<file path="config.mk">
export PLATFORM = asap7
export DESIGN_NAME = if_stage_pipe
export DESIGN_NICKNAME = d
export VERILOG_FILES = /design/src/rtl/if_stage_pipe.sv
export SDC_FILE = /design/constraint.sdc
export NUM_CORES = 1
export LEC_CHECK = 0
export BUFFER_PORTS_ARGS = -buffer_cell BUFx4_ASAP7_75t_R
export CORE_UTILIZATION = 45
export CORNER = BC
export DETAILED_ROUTE_END_ITERATION = 10
export GPL_ROUTABILITY_DRIVEN = 0
export PLACE_DENSITY_LB_ADDON = 0.1
export SLEW_MARGIN = 10
export SYNTH_ARGS = -nofsm -noshare
export SYNTH_HDL_FRONTEND = slang
export SYNTH_SLANG_ARGS = --single-unit
</file>
<file path="constraint.sdc">
# times in ps, capacitances in fF
create_clock -name clk -period 230 [get_ports clk]
set_input_delay 46 -clock clk [delete_from_list [all_inputs] [get_ports clk]]
set_output_delay 46 -clock clk [all_outputs]
set_load 10 [all_outputs]
</file>
<file path="src/rtl/if_stage_pipe.sv">
// Instruction-fetch stage with IF/ID pipeline register for the 5-stage ARM-subset core.
// Optional macro IF_PERF_COUNTERS_EN adds saturating fetch/stall/flush event counters.
module if_stage_pipe #(
  parameter int              ADDR_W    = 32,
  parameter logic [ADDR_W-1:0] RESET_PC = {ADDR_W{1'b0}},
  parameter logic [31:0]     NOP_INSTR = 32'h0000_0000
) (
  input  logic              clk,
  input  logic              rst,
  input  logic              hazard_Detected,
  input  logic              mem_freeze,
  input  logic              branch_taken,
  input  logic [ADDR_W-1:0] branch_addr,
  output logic              imem_req,
  output logic [ADDR_W-1:0] imem_addr,
  input  logic              imem_ready,
  input  logic [31:0]       imem_rdata,
  output logic [ADDR_W-1:0] id_pc,
  output logic [31:0]       id_instr,
`ifdef IF_PERF_COUNTERS_EN
  output logic [31:0]       perf_fetched,
  output logic [31:0]       perf_stall,
  output logic [31:0]       perf_flush,
`endif
  output logic              id_valid
);

  typedef enum logic [1:0] {
    ST_FETCH    = 2'd0,
    ST_STALL    = 2'd1,
    ST_REDIRECT = 2'd2
  } state_t;

  localparam logic [ADDR_W-1:0] PC_STEP = ADDR_W'(3'd4);

  state_t            state_r, state_next_s;
  logic [ADDR_W-1:0] pc_r, pc_next_s;
  logic [ADDR_W-1:0] id_pc_r, id_pc_next_s;
  logic [31:0]       id_instr_r, id_instr_next_s;
  logic              id_valid_r, id_valid_next_s;
  logic              fetch_s, stall_s, flush_s;

  assign imem_addr = pc_r;
  assign imem_req  = ~rst & ~mem_freeze & ~hazard_Detected & ~branch_taken;
  assign id_pc     = id_pc_r;
  assign id_instr  = id_instr_r;
  // A redirect cycle never presents a valid instruction, even if the register were upset.
  assign id_valid  = id_valid_r & (state_r != ST_REDIRECT);

  // Priority resolution: freeze > branch > hazard > memory not ready > normal fetch.
  always_comb begin
    pc_next_s       = pc_r;
    id_pc_next_s    = id_pc_r;
    id_instr_next_s = id_instr_r;
    id_valid_next_s = id_valid_r;
    state_next_s    = ST_FETCH;
    fetch_s         = 1'b0;
    stall_s         = 1'b0;
    flush_s         = 1'b0;
    if (mem_freeze) begin
      state_next_s = ST_STALL;
      stall_s      = 1'b1;
    end else if (branch_taken) begin
      pc_next_s       = branch_addr;
      id_pc_next_s    = {ADDR_W{1'b0}};
      id_instr_next_s = NOP_INSTR;
      id_valid_next_s = 1'b0;
      state_next_s    = ST_REDIRECT;
      flush_s         = 1'b1;
    end else if (hazard_Detected) begin
      state_next_s = ST_STALL;
      stall_s      = 1'b1;
    end else if (!imem_ready) begin
      id_pc_next_s    = {ADDR_W{1'b0}};
      id_instr_next_s = NOP_INSTR;
      id_valid_next_s = 1'b0;
      state_next_s    = ST_STALL;
      stall_s         = 1'b1;
    end else begin
      pc_next_s       = pc_r + PC_STEP;
      id_pc_next_s    = pc_r + PC_STEP;
      id_instr_next_s = imem_rdata;
      id_valid_next_s = 1'b1;
      state_next_s    = ST_FETCH;
      fetch_s         = 1'b1;
    end
  end

  // PC, IF/ID register and state register.
  always_ff @(posedge clk) begin
    if (rst) begin
      pc_r       <= RESET_PC;
      id_pc_r    <= {ADDR_W{1'b0}};
      id_instr_r <= NOP_INSTR;
      id_valid_r <= 1'b0;
      state_r    <= ST_FETCH;
    end else begin
      pc_r       <= pc_next_s;
      id_pc_r    <= id_pc_next_s;
      id_instr_r <= id_instr_next_s;
      id_valid_r <= id_valid_next_s;
      case (state_next_s)
        ST_FETCH:    state_r <= ST_FETCH;
        ST_STALL:    state_r <= ST_STALL;
        ST_REDIRECT: state_r <= ST_REDIRECT;
        default:     state_r <= ST_FETCH;
      endcase
    end
  end

`ifdef IF_PERF_COUNTERS_EN
  logic [31:0] perf_fetched_r, perf_stall_r, perf_flush_r;

  function automatic logic [31:0] sat_inc(input logic [31:0] v);
    if (v == 32'hFFFF_FFFF) sat_inc = v;
    else                    sat_inc = v + 32'd1;
  endfunction

  assign perf_fetched = perf_fetched_r;
  assign perf_stall   = perf_stall_r;
  assign perf_flush   = perf_flush_r;

  // Saturating event counters.
  always_ff @(posedge clk) begin
    if (rst) begin
      perf_fetched_r <= 32'd0;
      perf_stall_r   <= 32'd0;
      perf_flush_r   <= 32'd0;
    end else begin
      if (fetch_s) perf_fetched_r <= sat_inc(perf_fetched_r);
      if (stall_s) perf_stall_r   <= sat_inc(perf_stall_r);
      if (flush_s) perf_flush_r   <= sat_inc(perf_flush_r);
    end
  end
`else
  logic unused_events_s;
  assign unused_events_s = fetch_s ^ stall_s ^ flush_s;
`endif

endmodule
</file>
<file path="asap7_excerpts/config.mk">
# Excerpt of asap7/config.mk
# The design's config.mk overrides what is set with ?=.
export DONT_USE_CELLS          = *x1p*_ASAP7* *xp*_ASAP7*
export DONT_USE_CELLS          += SDF* ICG*
export MIN_ROUTING_LAYER       ?= M2
export MIN_CLK_ROUTING_LAYER   ?= M4
export MAX_ROUTING_LAYER       ?= M7
</file>
<file path="asap7_excerpts/tech.lef">
# Excerpt of asap7/lef/asap7_tech_1x_201209.lef
LAYER M2
  TYPE ROUTING ;
  DIRECTION HORIZONTAL ;
  WIDTH 0.018 ;
  PITCH 0.045 0.036 ;
END M2
LAYER M3
  TYPE ROUTING ;
  DIRECTION VERTICAL ;
  PITCH 0.036 ;
  WIDTH 0.018 ;
END M3
LAYER M4
  TYPE ROUTING ;
  DIRECTION HORIZONTAL ;
  PITCH 0.048 ;
  WIDTH 0.024 ;
END M4
LAYER M5
  TYPE ROUTING ;
  DIRECTION VERTICAL ;
  PITCH 0.048 ;
  WIDTH 0.024 ;
END M5
LAYER M6
  TYPE ROUTING ;
  DIRECTION HORIZONTAL ;
  PITCH 0.064 ;
  WIDTH 0.032 ;
END M6
LAYER M7
  TYPE ROUTING ;
  DIRECTION VERTICAL ;
  PITCH 0.064 ;
  WIDTH 0.032 ;
  TYPE ROUTING ;
  DIRECTION VERTICAL ;
END M7
# Excerpt of asap7/lef/asap7sc7p5t_28_R_1x_220121a.lef
SITE asap7sc7p5t
  CLASS CORE ;
  SIZE 0.054 BY 0.270 ;
END asap7sc7p5t
</file>
<file path="asap7_excerpts/setRC.tcl">
# Excerpt of asap7/setRC.tcl
# kohm/um and fF/um, for estimates until the routed wires are extracted.
set_layer_rc -layer M2 -resistance 4.62311E-02 -capacitance 1.84542E-01
set_layer_rc -layer M3 -resistance 3.63251E-02 -capacitance 1.53955E-01
set_layer_rc -layer M4 -resistance 2.03083E-02 -capacitance 1.89434E-01
set_layer_rc -layer M5 -resistance 1.93005E-02 -capacitance 1.71593E-01
set_layer_rc -layer M6 -resistance 1.18619E-02 -capacitance 1.76146E-01
set_layer_rc -layer M7 -resistance 1.25311E-02 -capacitance 1.47030E-01
set_wire_rc -signal -resistance 3.23151E-02 -capacitance 1.73323E-01
set_wire_rc -clock -resistance 5.13971E-02 -capacitance 1.44549E-01
</file>
<file path="asap7_excerpts/cells.lib">
/* Parts of the Liberty data used for synthesis and timing (excerpt, values as in the source).
   Cells: for some kinds of gate, the type with the most instances after synthesis of the first run.
   Some cells of the worst setup path after layout of the first run are included. Some of that
   path's arcs have their delay table, with only the index points near the path's slews and loads.
   Where several tables fit an arc's edges, the slowest sets its delay; tables that set no delay on
   this path are left out. The other tables are samples, cut to their first index points. All files
   have the units and conditions of the first. Everything else is left out. */
/* asap7/lib/NLDM/asap7sc7p5t_AO_RVT_FF_nldm_211120.lib.gz */
library (asap7sc7p5t_AO_RVT_FF_nldm_211120) {
  delay_model : table_lookup;
  capacitive_load_unit (1,ff);
  leakage_power_unit : "1pW";
  time_unit : "1ps";
  voltage_unit : "1V";
  nom_temperature : 0;
  nom_voltage : 0.77;
  operating_conditions (PVT_0P77V_0C) {
    process : 1;
    temperature : 0;
    voltage : 0.77;
  }
  lu_table_template (delay_template_7x7_x1) {
    variable_1 : input_net_transition;
    variable_2 : total_output_net_capacitance;
  }
  cell (AO32x1_ASAP7_75t_R) {
    area : 0.11664;
    leakage_power () {
      value : 81.0493;
    }
    pin (Y) {
      direction : output;
      function : "(A1 * A2 * A3) + (B1 * B2)";
      timing () {
        related_pin : "B2";
        timing_sense : positive_unate;
        timing_type : combinational;
        when : "(A1 * A2 * !A3 * B1)";
        cell_rise (delay_template_7x7_x1) {
          index_1 ("10, 20");
          index_2 ("0.72, 1.44");
          values ( \
            "17.5846, 20.3581", \
            "19.3495, 22.13" \
          );
        }
      }
    }
    pin (A1) {
      direction : input;
      capacitance : 0.555933;
    }
    pin (A2) {
      direction : input;
      capacitance : 0.469737;
    }
    pin (A3) {
      direction : input;
      capacitance : 0.517448;
    }
    pin (B1) {
      direction : input;
      capacitance : 0.485909;
    }
    pin (B2) {
      direction : input;
      capacitance : 0.443089;
    }
  }
}
/* asap7/lib/NLDM/asap7sc7p5t_INVBUF_RVT_FF_nldm_220122.lib.gz */
library (asap7sc7p5t_INVBUF_RVT_FF_nldm_211120) {
  lu_table_template (delay_template_7x7_x1) {
    variable_1 : input_net_transition;
    variable_2 : total_output_net_capacitance;
  }
  cell (BUFx3_ASAP7_75t_R) {
    area : 0.08748;
    pin (Y) {
      direction : output;
      function : "A";
      timing () {
        related_pin : "A";
        timing_sense : positive_unate;
        timing_type : combinational;
        cell_fall (delay_template_7x7_x1) {
          index_1 ("5, 10, 20, 40");
          index_2 ("5.76, 11.52");
          values ( \
            "16.5021, 21.2998", \
            "18.1104, 22.91", \
            "21.196, 26.0084", \
            "26.0286, 30.9357" \
          );
        }
      }
    }
    pin (A) {
      direction : input;
      capacitance : 0.693513;
    }
  }
  cell (INVx1_ASAP7_75t_R) {
    area : 0.04374;
    leakage_power () {
      value : 32.6162;
    }
    pin (Y) {
      direction : output;
      function : "!A";
    }
    pin (A) {
      direction : input;
      capacitance : 0.683716;
    }
  }
}
/* asap7/lib/NLDM/asap7sc7p5t_SIMPLE_RVT_FF_nldm_211120.lib.gz */
library (asap7sc7p5t_SIMPLE_RVT_FF_nldm_250407) {
  lu_table_template (delay_template_7x7) {
    variable_1 : input_net_transition;
    variable_2 : total_output_net_capacitance;
  }
  cell (OR3x1_ASAP7_75t_R) {
    area : 0.08748;
    pin (Y) {
      direction : output;
      function : "(A) + (B) + (C)";
      timing () {
        related_pin : "A";
        timing_sense : positive_unate;
        timing_type : combinational;
        cell_fall (delay_template_7x7) {
          index_1 ("20, 40, 80");
          index_2 ("0.72, 1.44, 2.88, 5.76");
          values ( \
            "22.079, 24.6317, 28.8915, 36.2849", \
            "26.5332, 29.1725, 33.542, 41.0852", \
            "33.1559, 35.8486, 40.2492, 47.8224" \
          );
        }
      }
      timing () {
        related_pin : "C";
        timing_sense : positive_unate;
        timing_type : combinational;
        cell_fall (delay_template_7x7) {
          index_1 ("10, 20");
          index_2 ("2.88, 5.76, 11.52");
          values ( \
            "27.4568, 34.8433, 48.5186", \
            "29.1497, 36.5426, 50.231" \
          );
        }
      }
    }
    pin (A) {
      direction : input;
      capacitance : 0.653695;
    }
    pin (B) {
      direction : input;
      capacitance : 0.613187;
    }
    pin (C) {
      direction : input;
      capacitance : 0.646268;
    }
  }
  cell (OR5x1_ASAP7_75t_R) {
    area : 0.11664;
    pin (Y) {
      direction : output;
      function : "(A) + (B) + (C) + (D) + (E)";
      timing () {
        related_pin : "D";
        timing_sense : positive_unate;
        timing_type : combinational;
        cell_fall (delay_template_7x7) {
          index_1 ("20, 40");
          index_2 ("0.72, 1.44, 2.88");
          values ( \
            "33.6021, 36.7786, 41.9195", \
            "36.3921, 39.5975, 44.7668" \
          );
        }
      }
    }
    pin (A) {
      direction : input;
      capacitance : 0.56734;
    }
    pin (B) {
      direction : input;
      capacitance : 0.522478;
    }
    pin (C) {
      direction : input;
      capacitance : 0.520474;
    }
    pin (D) {
      direction : input;
      capacitance : 0.52088;
    }
    pin (E) {
      direction : input;
      capacitance : 0.561649;
    }
  }
}
/* asap7/lib/NLDM/asap7sc7p5t_SEQ_RVT_FF_nldm_220123.lib */
library (asap7sc7p5t_SEQ_RVT_FF_nldm_220123) {
  lu_table_template (delay_template_7x7) {
    variable_1 : input_net_transition;
    variable_2 : total_output_net_capacitance;
  }
  power_lut_template (passive_power_template_7x1) {
    variable_1 : input_transition_time;
  }
  cell (DFFHQNx1_ASAP7_75t_R) {
    area : 0.2916;
    leakage_power () {
      value : 150.698;
    }
    pin (QN) {
      direction : output;
      function : "IQN";
      timing () {
        related_pin : "CLK";
        timing_sense : non_unate;
        timing_type : rising_edge;
        cell_fall (delay_template_7x7) {
          index_1 ("20, 40");
          index_2 ("1.44, 2.88");
          values ( \
            "40.0331, 45.8049", \
            "43.9543, 49.7248" \
          );
        }
      }
    }
    pin (CLK) {
      direction : input;
      capacitance : 0.52201;
      internal_power () {
        when : "(!D * !QN)";
        fall_power (passive_power_template_7x1) {
          index_1 ("5, 10, 20");
          values ( \
            "0.729938, 0.724046, 0.718802" \
          );
        }
      }
    }
    pin (D) {
      direction : input;
      capacitance : 0.62135;
    }
    ff (IQN,IQNN) {
      clocked_on : "CLK";
      next_state : "!D";
    }
  }
}
</file>
======== Word level (Yosys, flattened, before mapping) ========
Cells that the tools add are included.
word-level totals
  flip-flop bits (word level) ............. 99
  bits of input ports ..................... 70
  output and inout bits ................... 98
  word-level logic and storage cells ...... 38
cells by class
  $add $sub $neg .......................... 1
  eq/ne operators ......................... 4
  mux-type cells .......................... 17
  bitwise gates (word level) .............. 8
  reduce and logical (&&, ||, !) cells .... 3
operators by type and width
  operator               number
  $mux 32                9
  $add 32x3->32 const B  1
  $mux 1                 5
  $and 1x1->1            4
  $mux 2                 2
  $not 1->1              4
  $pmux 2 s2             1
  $reduce_and 3->1       1
  $eq 2x1->1 const B     1
  $eq 2x2->1 const B     1
  $ne 2x1->1 const B     1
  $ne 2x2->1 const B     1
  $reduce_and 2->1       1
  $reduce_bool 2->1      1

======== Longest topological paths before layout ========
Gate-level depths: netlist of the first run.
  depth in word-level cells ............... 6
  gate-level depth with buffers ........... 8
  depth with buffers taken out ............ 5

======== Least setup slack after synthesis of the first run ========
No wires, ideal clock.
  kind .................................... reg-to-reg
  start point ............................. register pc_r[3] (netlist: imem_addr[3])
  end point ............................... register id_pc_r[23] (netlist: id_pc[23])
  library setup time ...................... 9.5 ps
  arrival time ............................ 208.2 ps
  slack ................................... 12.3 ps
  stages on the path, launching flop included .. 8
  buffers on the path ..................... 2
  cell sequence ........................... DFFHQNx1 OR5x1 BUFx6f OR3x2 BUFx6f NOR3x1 XNOR2x2 AO32x1
between the ends
  cells in the longest elaborated chain, start to end .. 4
RTL lines
  item                    RTL line  text
  start, declared         37        logic [ADDR_W-1:0] pc_r, pc_next_s;
  start signal, assigned  98        pc_r <= pc_next_s;
  $add 32x3->32           81        id_pc_next_s = pc_r + PC_STEP;
  $mux 32                 73        end else if (!imem_ready) begin
  $mux 32                 70        end else if (hazard_Detected) begin
  $mux 32                 63        end else if (branch_taken) begin
  end signal, assigned    93        id_pc_r <= {ADDR_W{1'b0}};
  end signal, assigned    99        id_pc_r <= id_pc_next_s;
  end, declared           38        logic [ADDR_W-1:0] id_pc_r, id_pc_next_s;
No other way between the ends. The select of a mux whose other input is x is not followed.
A chain may end at the register's enable or synchronous reset.

======== Final worst setup path of the first run ========
  start point ............................. register pc_r[5] (netlist: imem_addr[5])
  end point ............................... register id_pc_r[25] (netlist: id_pc[25])
Same word-level chain as after synthesis.

======== Use of the excerpt's cells after synthesis of the first run ========
instances and area
  cell                           number  total area (um^2)
  INVx1                          107     4.680
  DFFHQNx1                       99      28.868
  AO32x1                         56      6.532
  OR3x1                          24      2.100
  OR5x1                          6       0.700
  types not in the excerpt (26)  287     28.402
  all cells                      579     71.282

======== Worst setup path after layout of the first run, arc by arc ========
With extracted wires. A load is pins plus wire; the timer also models wire resistance, so a delay can differ from the table's value at that load.
launch
  kind .................................... reg-to-reg
  clock arrival at the launching flip-flop .. 48.7 ps
arc by arc
  cell      arc        edges         input wire delay (ps)  input transition (ps)  output load (fF)  arc delay (ps)
  DFFHQNx1  CLK -> QN  rise -> fall  0.0                    21.3                   2.86              45.9
  OR5x1     D -> Y     fall -> fall  0.1                    24.9                   1.43              37.4
  BUFx3     A -> Y     fall -> fall  0.1                    15.3                   6.78              20.4
  OR3x1     C -> Y     fall -> fall  0.5                    15.2                   6.67              37.0
  OR3x1     A -> Y     fall -> fall  1.8                    39.8                   1.97              30.6
  AOI21x1   A2 -> Y    fall -> rise  0.2                    15.8                   1.32              11.5
  AO32x1    B2 -> Y    rise -> rise  0.1                    15.7                   0.72              18.6
at the end point
  arrival time ............................ 253.1 ps
  data required time ...................... 271.1 ps
  slack ................................... 18.1 ps

==> run summary, run 1 <==
• outcome: completed
• starting density of the core: 45.8%
• critical path fanouts, max: 8
• Root Buffer: BUFx4
• setup repair after global routing missed its margin: false
• Worst-Skew Late Latency: 49 ps
• Net Count, Synth: 649
• list of cells traversed by the critical path: OR5x1 > BUFx3 > OR3x1 > OR3x1 > AOI21x1 > AO32x1
• CTS hold repair buffers: 0
• leakage power of the design: 61.9 nW
• number of synthesized register bits: 99
• final count of hold timing violations: 0
• crit share post-route: 92.1%
• total standard cell area after synthesis: 71.3 um^2
• worst supply voltage drop on vdd: 0.00454 V
• Worst Min Path Start: branch_addr[14]
• path depth of the worst reg2reg path: 6
• total power divided by cell area: 15700 nW/um^2
• Distinct cells, synth: 31
• post-CTS setup repair buffer count: 0
• fraction of final layout cells with drive strength greater than 1: 41.7%
• post-route standard cell area excluding fillers: 93.8 um^2
• average instance area after synthesis: 0.123 um^2
• total grt overflow: 0
• hold endpoint: imem_addr[14]
• area occupied by registers: 28.9 um^2
• worst setup path category: register to register
• number of top-level design ports: 168
• commonest cells after routing, fill and taps aside: BUFx4 (176), INVx1 (107), DFFHQNx1 (99), AO32x1 (56), AND2x2 (45)
• M3 Routed Length: 879 um
• register-to-register setup slack: 18 ps
• warning count from the yosys run: 1
• dominant delay contributor by cell family on the critical path: simple AND/OR/NAND/NOR gates
• synthesis-to-finish area growth: 31.6%
• Rows: 46
• placed instance area: 91.7 um^2
• number of cells in the finished layout apart from fillers: 853
• Detail Route M4 WL: 206 um
• Filler Cells Inserted: 857
• Layout Skew: 3.34 ps
• core area: 156 um^2
• Top cell by count, worst path: OR3x1
• headroom to the max-slew limit: 74.2%
• DRC violations left: 0
• nature of the critical path startpoint: register
• data arrival time of the critical path: 253 ps
• leading area contributor after synthesis: DFFHQNx1
• Placed Cells incl. Taps: 838
• first-pass detailed-route iteration total: 5
• sequential area share after synthesis: 40.5%
• max-cap violation count: 0
• worst hold path depth: 3
• Antenna Cells: 0
• detailed placement HPWL: 1420 um
• footprint of the multi-input gates: 34.4 um^2
• TritonCTS buffer count: 9
• clk slew on worst S/H paths: 22 ps
• Fmax: 4720 MHz
• maximum buffer depth of the clock tree: 2
• setup violators final: 0
• cell type of the slowest stage on the worst timing path: DFFHQNx1
• startpoint of the worst register-to-register path: imem_addr[5]
• M2 Routed Length: 674 um
• Die X: 14.6 um
• Hold/Removal Path Class: primary input to register
• sum of routed wire length over all layers: 1870 um
• Total Neg Setup Slack: 0 ps
• number of sinks on the clock net: 99
• slew at the pin closest to its max-slew limit: 82.6 ps
• worst reg2reg endpoint: id_pc[25]
• Nets: 827
• stage delay of the slowest cell on the critical path: 46 ps
• total chip power: 0.00147 W
• required time of the worst setup path: 271 ps
• total via count in the routed design: 6111
• post-synth top area share: 40.5%
• synthesized instance count: 579
• area enclosed by the die boundary: 213 um^2
• leading cell types by total area after synthesis: DFFHQNx1 (40%), AO32x1 (9.2%), INVx1 (6.6%)
• WL/cell: 2.19 um
• crit path time final: 212 ps
• number of global-route vias before repair: 5750
• most common cell after layout, fill and taps aside: BUFx4
• pre-CTS setup slack: 18.2 ps
• endpoint kind of the worst setup timing path: register
• Worst Path Buf+Inv: 1
• overall die height: 14.6 um
• Total Routing Usage GR: 10.5%
• count of buffers from port buffering: 167
• cells resized by post-CTS repair: 0
• final max-slew violation count: 0
• Worst Setup Slack, final: 18.1 ps
• post-route antenna net violation count: 0
• CTS tree: done
• wire length of the first global-routing pass: 2850 um
• number of vias per cell after detailed routing: 7.16
• maximum number of pins on one net before global-route repair: 71
• Iter 0 DRT Violations: 238
• CTS H-tree lvls: 3
sequential cells by signal (all words and copies together) (netlist names):
| name | flops |
|---|---|
| id_pc | 32 |
| imem_addr | 32 |
| id_instr | 32 |
| id_valid_r | 1 |
| state_r | 2 |
cell type report:
type / instances / share of cell area [%]
Clock buffer: 13 / 2.07
Sequential cell: 99 / 30.8
Clock inverter: 2 / 0.155
Tap cell: 92 / 2.86
Multi-Input combinational cell: 329 / 36.6
Timing Repair Buffer: 211 / 22.5
Inverter: 107 / 4.99
metal layers:
layer  GRT usage [%]  vias up  share of wire, %
M4              3.48      114                11
M7                 0        -                 0
M6                 0        0                 0
M1                 -     2362                 -
M2              23.0     3181                36
M3              20.5      454                47
M5              4.23        0               5.7
kinds of logic after synthesis:
kind of cell,synth area share (%)
buffers and inverters,11.3
xor gates and xnor gates,1.60
AOI/OAI and AO/OA,25.5
DFF,40.5
and+or+nand+nor,21.1
worst reg2reg max path, stage delays in order (launching register included):
cell and delay [ps]:
DFFHQNx1 46, OR5x1 38, BUFx3 21, OR3x1 38, OR3x1 32, AOI21x1 12
AO32x1 19
how the worst max path moves through the flow:
stage	cells past startpoint	startpoint	slack [ps]	endpoint
6_report	6	imem_addr[5]	18	id_pc[25]
5_1_grt	6	imem_addr[5]	14	id_pc[25]
4_1_cts	6	imem_addr[5]	21	id_pc[25]
3_5_place_dp	6	imem_addr[5]	18	imem_addr[11]
3_3_place_gp	6	imem_addr[5]	19	imem_addr[11]
2_1_floorplan	7	imem_addr[3]	12	id_pc[23]
cells in the mapped netlist, drive strengths merged:
library cell	count
OR5	6
BUF	44
AND4	9
NAND3	1
NOR3	3
XNOR2	6
AND2	45
DFFHQN	99
INV	107
OAI22	6
XOR2	1
OAI21	7
AO33	1
OR4	18
OR3	26
AO221	2
NOR2	13
AOI221	4
AO22	2
OR2	10
OA21	17
AOI211	3
OA211	10
AO21	36
AO32	56
AOI21	16
NAND2	21
AND3	10
power breakdown:
part | leakage (nW) | internal, W | total [W] | switching (W)
clock | 1.78 | 0.000225 | 0.000446 | 0.000221
combinational | 43.9 | 0.000147 | 0.000341 | 0.000194
sequential | 16.2 | 0.000674 | 0.000686 | 0.0000123
total | 61.9 | 0.00105 | 0.00147 | 0.000428
stage by stage:
stage / hold slack, ps / utilization [%]
after CTS: 18.5 / 60.3
final: 19.3 / 60.3
after floorplan: 46.5 / -
after global placement: 43.8 / 59.0
after detailed placement: 44.1 / 59.0
after global routing: 17.2 / 60.3
No activity file was read; power rests on OpenSTA's default activity.
==> run 2, diff against run 1 <==
Settings changed: CTS_BUF_LIST set to BUFx4_ASAP7_75t_R BUFx8_ASAP7_75t_R.
==> run 2 against run 1 <==
Final cell count unchanged. Critical path type unchanged. Critical path depth is the same. Critical endpoint unchanged. Combinational power hardly changed. Routed wire length is 0.21% lower. Clock power shrank 23%. Maximum frequency down 0.11%. Clock skew barely moved. Largest power group unchanged. First-iteration DRC count shrank 32%. Design area down 0.68%. Register-to-register slack hardly changed. Sequential power is essentially flat. Flip-flop and latch count unchanged.
==> run summary, run 2 (synthesis gave the netlist of run 1 again) <==
• synthesis-to-finish area growth: 30.7%
• stage delay of the slowest cell on the critical path: 46 ps, about the same
• Worst Setup Slack, final: 17.9 ps, -0.225 ps
• Total Routing Usage GR: 10.5%, about the same
• overall die height: 14.6 um, unchanged
• Fmax: 4710 MHz, -0.11%
• final count of hold timing violations: 0, unchanged
• worst setup path category: register to register
• crit share post-route: 92.2%, +0.098 points
• Worst Path Buf+Inv: 1, unchanged
• Rows: 46, unchanged
• headroom to the max-slew limit: 75.7%, +1.5 points
• area enclosed by the die boundary: 213 um^2, unchanged
• core area: 156 um^2, unchanged
• maximum buffer depth of the clock tree: 2, unchanged
• placed instance area: 91.7 um^2, unchanged
• Total Neg Setup Slack: 0 ps, unchanged
• WL/cell: 2.19 um, -0.21%
• list of cells traversed by the critical path: OR5x1 > BUFx3 > OR3x1 > OR3x1 > AOI21x1 > AO32x1
• data arrival time of the critical path: 253 ps, about the same
• total via count in the routed design: 6142, +0.51%
• total chip power: 0.00137 W, -7.0%
• count of buffers from port buffering: 167, unchanged
• post-CTS setup repair buffer count: 0, unchanged
• post-route antenna net violation count: 0, unchanged
• worst supply voltage drop on vdd: 0.00379 V, -16%
• setup repair after global routing missed its margin: false
• first-pass detailed-route iteration total: 4, -1
• M3 Routed Length: 871 um, -0.91%
• number of global-route vias before repair: 5753, +0.052%
• most common cell after layout, fill and taps aside: BUFx4
• max-cap violation count: 0, unchanged
• maximum number of pins on one net before global-route repair: 71, unchanged
• CTS H-tree lvls: 3, unchanged
• Layout Skew: 3.31 ps, -0.0246 ps
• total power divided by cell area: 14700 nW/um^2, -6.4%
• total grt overflow: 0, unchanged
• endpoint kind of the worst setup timing path: register
• number of vias per cell after detailed routing: 7.20, +0.51%
• Nets: 827, unchanged
• number of top-level design ports: 168, unchanged
• starting density of the core: 45.8%, unchanged
• TritonCTS buffer count: 9, unchanged
• slew at the pin closest to its max-slew limit: 77.7 ps, -4.91 ps
• setup violators final: 0, unchanged
• clk slew on worst S/H paths: 21 ps, about the same
• critical path fanouts, max: 8, unchanged
• Iter 0 DRT Violations: 163, -32%
• Antenna Cells: 0, unchanged
• CTS tree: done
• fraction of final layout cells with drive strength greater than 1: 41.7%, unchanged
• cells resized by post-CTS repair: 0, unchanged
• worst slack on hold paths: 19.7 ps, +0.428 ps
• wire length of the first global-routing pass: 2840 um, -0.11%
• number of sinks on the clock net: 99, unchanged
• sum of routed wire length over all layers: 1860 um, -0.21%
• dominant delay contributor by cell family on the critical path: simple AND/OR/NAND/NOR gates
• post-route standard cell area excluding fillers: 93.2 um^2, -0.68%
• CTS hold repair buffers: 0, unchanged
• Filler Cells Inserted: 863, +0.70%
• crit path time final: 212 ps, +0.225 ps
• Hold/Removal Path Class: primary input to register
• Detail Route M4 WL: 199 um, -3.4%
• Top cell by count, worst path: OR3x1
• M2 Routed Length: 683 um, +1.3%
• cell type of the slowest stage on the worst timing path: DFFHQNx1
• Root Buffer: BUFx4
• leakage power of the design: 61.2 nW, -1.2%
• pre-CTS setup slack: 18.2 ps, unchanged
• DRC violations left: 0, unchanged
• required time of the worst setup path: 271 ps, about the same
• Die X: 14.6 um, unchanged
• commonest cells after routing, fill and taps aside: BUFx4 (176), INVx1 (107), DFFHQNx1 (99), AO32x1 (56), AND2x2 (45)
• Worst-Skew Late Latency: 49 ps, about the same
• outcome: completed
• detailed placement HPWL: 1420 um, unchanged
• nature of the critical path startpoint: register
• final max-slew violation count: 0, unchanged
[run 2: final timing paths]
path | from | to | slack (ps) | depth (start not counted)
hold / removal | branch_addr[14] | imem_addr[14] | 20 | 3
setup / recovery | imem_addr[5] | id_pc[25] | 18 | 6
setup reg to reg | imem_addr[5] | id_pc[25] | 18 | 6
hold reg to reg | id_pc[20] | id_pc[20] | 45 | 2
[run 2: metal layers]
metal	track usage (%)	share of wire, %
M7	0	0
M6	0	0
M5	4.29	5.8
M4	3.48	11
M3	20.5	47
M2	23.0	37
[run 2: final cells by class]
class,instances,area [um^2],area share [%]
clock buffer,10,1.09,1.17
clock inverter,5,0.350,0.376
inverter,107,4.68,5.02
multi-input combinational,329,34.4,36.9
sequential,99,28.9,31.0
tap,92,2.68,2.88
timing repair buffer,211,21.1,22.7
[run 2: per-stage QoR]
step	cells	util (%)
5_1_grt	853	59.9
4_1_cts	853	59.9
3_5_place_dp	838	59.0
6_report	853	59.9
3_3_place_gp	838	59.0
2_1_floorplan	579	-
[run 2: power breakdown]
group	internal [W]	switching [W]
Clock	0.000124	0.000220
Sequential	0.000674	0.0000122
Combinational	0.000147	0.000194
Total	0.000945	0.000426
[run 2: worst min-delay path: stages]
cell      delay [ps]
BUFx4             16
AOI21x1            9
AOI221x1          10
==> run 3, diff against run 2 <==
Settings changed: RECOVER_POWER set to 100.
==> run 3 against run 2 <==
Clock skew is essentially flat. Clock-buffer cell count unchanged. Sequential share of layout area grew 1.1 points. Clock power about the same. First-iteration DRC count grew 16%. Non-clock buffer count did not move. Routed wire length is 0.75% higher. Setup slack worse by 5.2 ps. Critical endpoint is now imem_addr[20]. Largest power group unchanged. Highest routed layer unchanged.
==> run summary, run 3 (synthesis gave the netlist of run 1 again) <==
• outcome: completed
• final core utilization: 57.9%, -2.0 points
• worst reg2reg endpoint: imem_addr[20]
• dominant delay contributor by cell family on the critical path: simple AND/OR/NAND/NOR gates
• Total Neg Setup Slack: 0 ps, unchanged
• fraction of final layout cells with drive strength greater than 1: 41.4%, -0.26 points
• CTS H-tree lvls: 3, unchanged
• Worst-Skew Late Latency: 49 ps, about the same
• Placed Cells incl. Taps: 838, unchanged
• synthesis-to-finish area growth: 26.4%
• clk slew on worst S/H paths: 21 ps, about the same
• hold endpoint: imem_addr[14]
• worst hold path depth: 3, unchanged
• Total Routing Usage GR: 10.5%, unchanged
• footprint of the multi-input gates: 34.4 um^2, about the same
• headroom to the max-slew limit: 44.3%, -31 points
• Top cell by count, worst path: OR3x1
• CTS tree: done
• number of global-route vias before repair: 5753, unchanged
• setup repair after global routing missed its margin: false
• Worst Setup Slack, final: 12.6 ps, -5.24 ps
• commonest cells after routing, fill and taps aside: INVx1 (107), BUFx2 (107), DFFHQNx1 (99), BUFx4 (81), AO32x1 (56)
• list of cells traversed by the critical path: OR5x1 > OR3x1 > OR3x1 > OR4x1 > NAND3x1
• total grt overflow: 0, unchanged
• number of top-level design ports: 168, unchanged
• startpoint of the worst register-to-register path: imem_addr[5]
• final max-slew violation count: 0, unchanged
• slew at the pin closest to its max-slew limit: 178 ps, +100 ps
• post-route antenna net violation count: 0, unchanged
• CTS hold repair buffers: 0, unchanged
• required time of the worst setup path: 269 ps, -2 ps
• DRC violations left: 0, unchanged
• critical path fanouts, max: 9, +1
• sum of routed wire length over all layers: 1880 um, +0.75%
• core area: 156 um^2, unchanged
• post-route standard cell area excluding fillers: 90.1 um^2, -3.3%
• WL/cell: 2.20 um, +0.75%
• Root Buffer: BUFx4
• number of cells in the finished layout apart from fillers: 853, unchanged
• starting density of the core: 45.8%, unchanged
• crit path time final: 217 ps, +5.24 ps
• Nets: 827, unchanged
• leakage power of the design: 57.2 nW, -6.5%
• post-CTS setup repair buffer count: 0, unchanged
• area occupied by registers: 28.9 um^2, unchanged
• final count of hold timing violations: 0, unchanged
• number of sinks on the clock net: 99, unchanged
• TritonCTS buffer count: 9, unchanged
• Layout Skew: 3.31 ps, -0.00455 ps
• nature of the critical path startpoint: register
• crit share post-route: 94.5%, +2.3 points
• Worst Path Buf+Inv: 0, -1
• Worst Min Path Start: branch_addr[14]
• Hold/Removal Path Class: primary input to register
• placed instance area: 91.7 um^2, unchanged
• total power divided by cell area: 15000 nW/um^2, +2.3%
• Antenna Cells: 0, unchanged
• maximum buffer depth of the clock tree: 2, unchanged
• data arrival time of the critical path: 256 ps, +3 ps
• maximum number of pins on one net before global-route repair: 71, unchanged
• Fmax: 4600 MHz, -2.4%
• cells resized by post-CTS repair: 0, unchanged
• max-cap violation count: 0, unchanged
• count of buffers from port buffering: 167, unchanged
• worst setup path category: register to register
• detailed placement HPWL: 1420 um, unchanged
• endpoint kind of the worst setup timing path: register
• Filler Cells Inserted: 908, +5.2%
• path depth of the worst reg2reg path: 5, -1
• first-pass detailed-route iteration total: 4, unchanged
• Die X: 14.6 um, unchanged
• total via count in the routed design: 6172, +0.49%
• stage delay of the slowest cell on the critical path: 46 ps, about the same
• worst supply voltage drop on vdd: 0.00357 V, -6.0%
• number of vias per cell after detailed routing: 7.24, +0.49%
• area enclosed by the die boundary: 213 um^2, unchanged
• Rows: 46, unchanged
• setup violators final: 0, unchanged
• register-to-register setup slack: 13 ps, -5 ps
• Iter 0 DRT Violations: 189, +16%
• wire length of the first global-routing pass: 2840 um, unchanged
• overall die height: 14.6 um, unchanged
• pre-CTS setup slack: 18.2 ps, unchanged
• cell type of the slowest stage on the worst timing path: DFFHQNx1
-- run 3: metrics by stage --
step	hold slack [ps]	total power, W
CTS	18.8	0.00137
finish	19.6	0.00136
detailed placement	44.1	0.00105
global route	16.8	0.00139
global placement	43.8	0.00105
floorplan	46.5	0.000937
-- run 3: how the worst max path moves through the flow --
stage	startpoint	endpoint	slack (ps)	cells after the start
after floorplan	imem_addr[3]	id_pc[23]	12	7
after global placement	imem_addr[5]	imem_addr[11]	19	6
after detailed placement	imem_addr[5]	imem_addr[11]	18	6
after CTS	imem_addr[5]	imem_addr[20]	21	5
after global routing	imem_addr[5]	imem_addr[20]	7	5
final	imem_addr[5]	imem_addr[20]	13	5
-- run 3: report_power, final --
| part | internal (W) | switching, W | total (W) |
|---|---|---|---|
| clock network | 0.000124 | 0.000220 | 0.000344 |
| registers | 0.000674 | 0.0000122 | 0.000686 |
| logic | 0.000132 | 0.000194 | 0.000325 |
-- run 3: cell type report --
type,instances,area share (%)
Timing Repair Buffer,211,20.1
Clock buffer,10,1.21
Inverter,107,5.20
Clock inverter,5,0.388
Tap cell,92,2.98
Sequential cell,99,32.0
Multi-Input combinational cell,329,38.1
-- run 3: worst reg2reg max path, stage by stage, from the launching register on --
cell      delay (ps)
DFFHQNx1          46
OR5x1             37
OR3x1             41
OR3x1             40
OR4x1             32
NAND3x1           12
-- run 3: routing by layer --
metal	wire length, um	vias up	global-route usage, %
M3	877	448	20.5
M2	702	3247	23.0
M4	186	115	3.48
M7	0	-	0
M6	0	0	0
M5	111	0	4.29
M1	-	2362	-
